File: config.mk
export PLATFORM = ihp-sg13g2
export DESIGN_NAME = regfile_sb
export DESIGN_NICKNAME = d
export VERILOG_FILES = /design/src/rtl/regfile_sb_pkg.sv /design/src/rtl/regfile_sb_sb_bits.sv /design/src/rtl/regfile_sb.sv
export SDC_FILE = /design/constraint.sdc
export NUM_CORES = 2
export LEC_CHECK = 0
export ABC_CLOCK_PERIOD_IN_PS = 22400
export BUFFER_PORTS_ARGS = -buffer_cell sg13g2_buf_1
export CELL_PAD_IN_SITES_DETAIL_PLACEMENT = 1
export CELL_PAD_IN_SITES_GLOBAL_PLACEMENT = 1
export CORE_MARGIN = 20
export CORE_UTILIZATION = 30
export CTS_CLUSTER_SIZE = 7
export DETAILED_ROUTE_END_ITERATION = 6
export GPL_ROUTABILITY_DRIVEN = 0
export HOLD_SLACK_MARGIN = 0.05
export PLACE_DENSITY = 0.59
export SYNTH_ARGS = -nofsm -noshare
export SYNTH_HDL_FRONTEND = slang
export SYNTH_SLANG_ARGS = --single-unit
File: constraint.sdc
create_clock -name clk -period 22.4 [get_ports clk]
set_clock_uncertainty 0.15 [all_clocks]
set_input_delay 2.24 -clock clk [delete_from_list [all_inputs] [get_ports clk]]
set_output_delay 2.24 -clock clk [all_outputs]
set_load 0.01 [all_outputs]
File: src/rtl/regfile_sb_pkg.sv
// Shared constants and helpers for the integer register file.
// Build option: REGFILE_BYPASS_EN enables write-back to read forwarding.
package regfile_sb_pkg;

    localparam int REG_ADDR_W = 5;
    localparam int XLEN       = 32;
    localparam int NREG       = 32;

    localparam logic [REG_ADDR_W-1:0] REG_ZERO = 5'd0;

    // One-hot decode of a register index.
    function automatic logic [NREG-1:0] reg_onehot(
        input logic [REG_ADDR_W-1:0] addr
    );
        logic [NREG-1:0] v;
        v = '0;
        v[addr] = 1'b1;
        return v;
    endfunction

endpackage

File: src/rtl/regfile_sb_sb_bits.sv
// Busy scoreboard: one bit per register with issue/flush/write-back priority.
// Bit 0 (x0) is never set.
module sb_bits
    import regfile_sb_pkg::*;
(
    input  logic                  clk,
    input  logic                  rst,
    input  logic                  set_en,
    input  logic [REG_ADDR_W-1:0] set_addr,
    input  logic                  clr_en,
    input  logic [REG_ADDR_W-1:0] clr_addr,
    input  logic                  flush,
    input  logic [REG_ADDR_W-1:0] rd1_addr,
    input  logic [REG_ADDR_W-1:0] rd2_addr,
    output logic                  rd1_busy,
    output logic                  rd2_busy
);

    logic [NREG-1:0] busy;
    logic [NREG-1:0] busy_nxt;
    logic [NREG-1:0] set_vec;
    logic [NREG-1:0] clr_vec;

    // Next-state: issue beats flush, flush beats write-back clear.
    always_comb begin
        set_vec  = set_en ? reg_onehot(set_addr) : '0;
        clr_vec  = clr_en ? reg_onehot(clr_addr) : '0;
        busy_nxt = busy;
        for (int i = 1; i < NREG; i++) begin
            if (set_vec[i]) begin
                busy_nxt[i] = 1'b1;
            end else if (flush) begin
                busy_nxt[i] = 1'b0;
            end else if (clr_vec[i]) begin
                busy_nxt[i] = 1'b0;
            end
        end
        busy_nxt[0] = 1'b0;
    end

    // Busy vector register.
    always_ff @(posedge clk or posedge rst) begin
        if (rst) begin
            busy <= '0;
        end else begin
            busy <= busy_nxt;
        end
    end

    // Per-port busy lookup.
    always_comb begin
        rd1_busy = busy[rd1_addr];
        rd2_busy = busy[rd2_addr];
    end

endmodule

File: src/rtl/regfile_sb.sv
// 32 x XLEN register file with write scoreboard and decode hazard stall.
// Build option: REGFILE_BYPASS_EN forwards wb_data and clears busy on match.
module regfile_sb
    import regfile_sb_pkg::*;
(
    input  logic                  clk,
    input  logic                  rst,
    input  logic                  rs1_re,
    input  logic [REG_ADDR_W-1:0] rs1_addr,
    output logic [XLEN-1:0]       rs1_data,
    output logic                  rs1_busy,
    input  logic                  rs2_re,
    input  logic [REG_ADDR_W-1:0] rs2_addr,
    output logic [XLEN-1:0]       rs2_data,
    output logic                  rs2_busy,
    input  logic                  issue_we,
    input  logic [REG_ADDR_W-1:0] issue_addr,
    input  logic                  wb_we,
    input  logic [REG_ADDR_W-1:0] wb_addr,
    input  logic [XLEN-1:0]       wb_data,
    input  logic                  flush,
    output logic                  stall
);

    logic [XLEN-1:0] regs [NREG];
    logic            sb1_busy;
    logic            sb2_busy;
    logic            wb_ok;
    logic            issue_ok;

    assign wb_ok    = wb_we && (wb_addr != REG_ZERO);
    assign stall    = (rs1_re & rs1_busy) | (rs2_re & rs2_busy);
    assign issue_ok = issue_we && !stall && (issue_addr != REG_ZERO);

    // Data array write; x0 is never written so it stays zero.
    always_ff @(posedge clk or posedge rst) begin
        if (rst) begin
            for (int i = 0; i < NREG; i++) begin
                regs[i] <= '0;
            end
        end else if (wb_ok) begin
            regs[wb_addr] <= wb_data;
        end
    end

    sb_bits u_sb (
        .clk      (clk),
        .rst      (rst),
        .set_en   (issue_ok),
        .set_addr (issue_addr),
        .clr_en   (wb_ok),
        .clr_addr (wb_addr),
        .flush    (flush),
        .rd1_addr (rs1_addr),
        .rd2_addr (rs2_addr),
        .rd1_busy (sb1_busy),
        .rd2_busy (sb2_busy)
    );

    // rs1 read port: zero when idle or x0, optional write-back forward.
    always_comb begin
        rs1_data = '0;
        rs1_busy = 1'b0;
        if (rs1_re && (rs1_addr != REG_ZERO)) begin
            rs1_data = regs[rs1_addr];
            rs1_busy = sb1_busy;
`ifdef REGFILE_BYPASS_EN
            if (wb_we && (wb_addr == rs1_addr)) begin
                rs1_data = wb_data;
                rs1_busy = 1'b0;
            end
`endif
        end
    end

    // rs2 read port: zero when idle or x0, optional write-back forward.
    always_comb begin
        rs2_data = '0;
        rs2_busy = 1'b0;
        if (rs2_re && (rs2_addr != REG_ZERO)) begin
            rs2_data = regs[rs2_addr];
            rs2_busy = sb2_busy;
`ifdef REGFILE_BYPASS_EN
            if (wb_we && (wb_addr == rs2_addr)) begin
                rs2_data = wb_data;
                rs2_busy = 1'b0;
            end
`endif
        end
    end

endmodule
==> results.json <==
{
  "cts_buffers": 196,
  "final_layout_size_suffix_gt1_frac": 0.0488,
  "power.leakage_nw": 14800,
  "synthTopCellsByArea": "dfrbpq_1, mux2_1, mux4_1",
  "rows": 154,
  "powerDensity_nw_per_um2": 51.6,
  "synth_flop_cell": "dfrbpq_1",
  "port_buffers": 125,
  "period_minus_slack_ns": 8.50,
  "cts_hold_buf": 0,
  "violations": "fanout limit",
  "drtPass1Iterations": 5,
  "antenna_found_initial": 9,
  "cts_tree": "built",
  "insertion_delay_ns": 0.43,
  "rsz0062_at_grt": "false",
  "rrSetupSlack_ns": 20.45,
  "crit_fanout": 8,
  "synth-seq-cells": 1023,
  "max_freq_mhz": 118,
  "yosys.cell_types.count": 33,
  "synthesis.nets": 3996,
  "cts_setup_buffers": 0,
  "core_um2": 341000,
  "grt_max_degree": 17,
  "total_power_mw": 5.82,
  "wirelength_mm": 278,
  "cts.sinks": 1023,
  "die_w_um": 626,
  "slew_violations": 0,
  "syn_area_um2": 103000,
  "syn_avg_cell_area_um2": 26.1,
  "cts-htree-levels": 5,
  "clockRootBuffer": "buf_16",
  "drv_cap": 0,
  "ioPinCount": 126,
  "hold_violations": 0,
  "cts_resized": 0,
  "die_h_um": 626,
  "hold_ws_ns": 0.178,
  "place_area_um2": 103000,
  "ys_warn_count": 1,
  "initial_utilization": 0.302,
  "nNetsFinal": 4535,
  "antenna_left": 0,
  "drcViolationCount": 0,
  "period_share": 0.379,
  "slew_headroom": 0.546,
  "grt_pass1_vias": 40152,
  "synth_cells": 3937,
  "min_path_type": "register to register",
  "wl_per_cell_um": 61.8,
  "finalInstanceArea_um2": 113000,
  "grt_usage": 0.0896,
  "worstPathRequired_ns": 20.01,
  "clk_path_buf_depth": 4,
  "clk_pin_slew_ns": 0.02,
  "critPathKind": "input pin to output port",
  "drt_iter0_markers": 1673,
  "setup_violations": 0,
  "outcome": "finished with violations",
  "vias": 36413,
  "tightest_slew_ns": 1.14,
  "drv_fanout": 1,
  "post-route-util": 0.331,
  "die-area_um2": 392000,
  "grt_pass1_wl_mm": 385,
  "area_growth_pct": 9.60,
  "ys_seq_area_frac": 0.487,
  "dp_hpwl_mm": 204,
  "arrival_ns": 6.11,
  "ir_worst_vdd_mv": 0.750,
  "taps": 0,
  "routed_via_density": 8.11,
  "tns_ns": 0,
  "critPathLaunchType": "input pin",
  "synth_top_area_frac": 0.487,
  "end_kind": "output port",
  "synth_top_cell_by_area": "dfrbpq_1",
  "grt.overflow.total": 0
}
[worst max-delay path, cell delays in order]
cell and delay, ns:
buf_1 0.20, buf_1 0.24, buf_1 0.31, buf_1 0.37
buf_1 0.28, buf_1 0.35, buf_1 0.32, buf_1 0.29
buf_1 0.37, buf_1 0.28, mux4_1 0.14, nand2b_1 0.08
a21oi_1 0.11, nor3_1 0.08, nor3_1 0.25, buf_1 0.18
[cell usage after synthesis (30+ instances only)]
library cell  number
a22oi_1           54
o21ai_1           48
inv_1             85
a21oi_1           88
nor3_1            52
buf_1            173
and2_1            30
mux4_1           509
nor2_1            99
dfrbpq_1        1023
a221oi_1          54
nand2b_1          44
nor2b_1           37
buf_2            150
nand2_1           80
mux2_1          1144
buf_4            115
a21o_1            33
buf_8             56
[logic make-up (layout without fill, tap and decap cells)]
group,count (synthesis),count (layout),share of synthesized area
compound gates,277,277,0.0294
buf+inv,587,1139,0.0608
flops,1023,1023,0.487
mux,1653,1653,0.390
other cells,0,1,0
simple gates,397,397,0.0328
[power breakdown]
part / internal [mW] / switching, mW
sequential: 2.92 / 0.180
combinational: 0.425 / 0.273
clock: 1.36 / 0.643
total: 4.71 / 1.10
[metrics by stage]
| step | worst slack (ns) | std cells |
|---|---|---|
| after floorplan | 2.68 | 3937 |
| after global placement | 13.91 | 4278 |
| after detailed placement | 13.87 | 4278 |
| after CTS | 13.85 | 4489 |
| after global routing | 13.57 | 4489 |
| final | 13.90 | 4490 |
[per-layer routing]
layer / GRT usage / routed length (um) / up-vias
Metal1: - / - / 17272
Metal2: 0.204 / 140000 / 18681
Metal3: 0.157 / 133000 / 452
Metal4: 0.00148 / 4020 / 8
Metal5: 0 / 39 / -
[flip-flops by register name (all words and copies together) (netlist names)]
register   count
regs         992
u_sb.busy     31
[placed cells by master, fill, tap and decap left out, types with 3 or more instances in the layout]
master    instances
nand2b_1         44
nand3_1          22
a21o_1           33
a22oi_1          54
a221oi_1         54
inv_1            86
nand4_1           7
buf_16          210
inv_4             3
nor2b_1          37
nor2_1           99
mux4_1          509
buf_1           838
nand2_1          80
o21ai_1          48
nor3_1           52
nor4_1            8
mux2_1         1144
a21oi_1          88
nand3b_1          4
dfrbpq_1       1023
or3_1             3
and2_1           30
or4_1             3
[path summary, 6_finish.rpt]
kind	start	endpoint	cells after the start
setup / recovery	rs2_addr[2]	rs2_data[14]	16
hold / removal	regs[338]	regs[338]	1
setup reg to reg	u_sb.busy[6]	u_sb.busy[28]	8
hold reg to reg	regs[338]	regs[338]	1
max in group asynchronous	rst	regs[256]	13
min in group asynchronous	rst	regs[443]	2
[final cells by class]
cell class / count / area (um^2)
multi-input cells: 2327 / 46600
flip-flops and latches: 1023 / 50100
clock buffers: 210 / 9530
fillers: 21791 / 228000
inverters: 90 / 510
diodes: 1 / 5.44
repair buffers: 838 / 6080
clock inverters: 1 / 5.44
(Power assumes the default switching activity.)
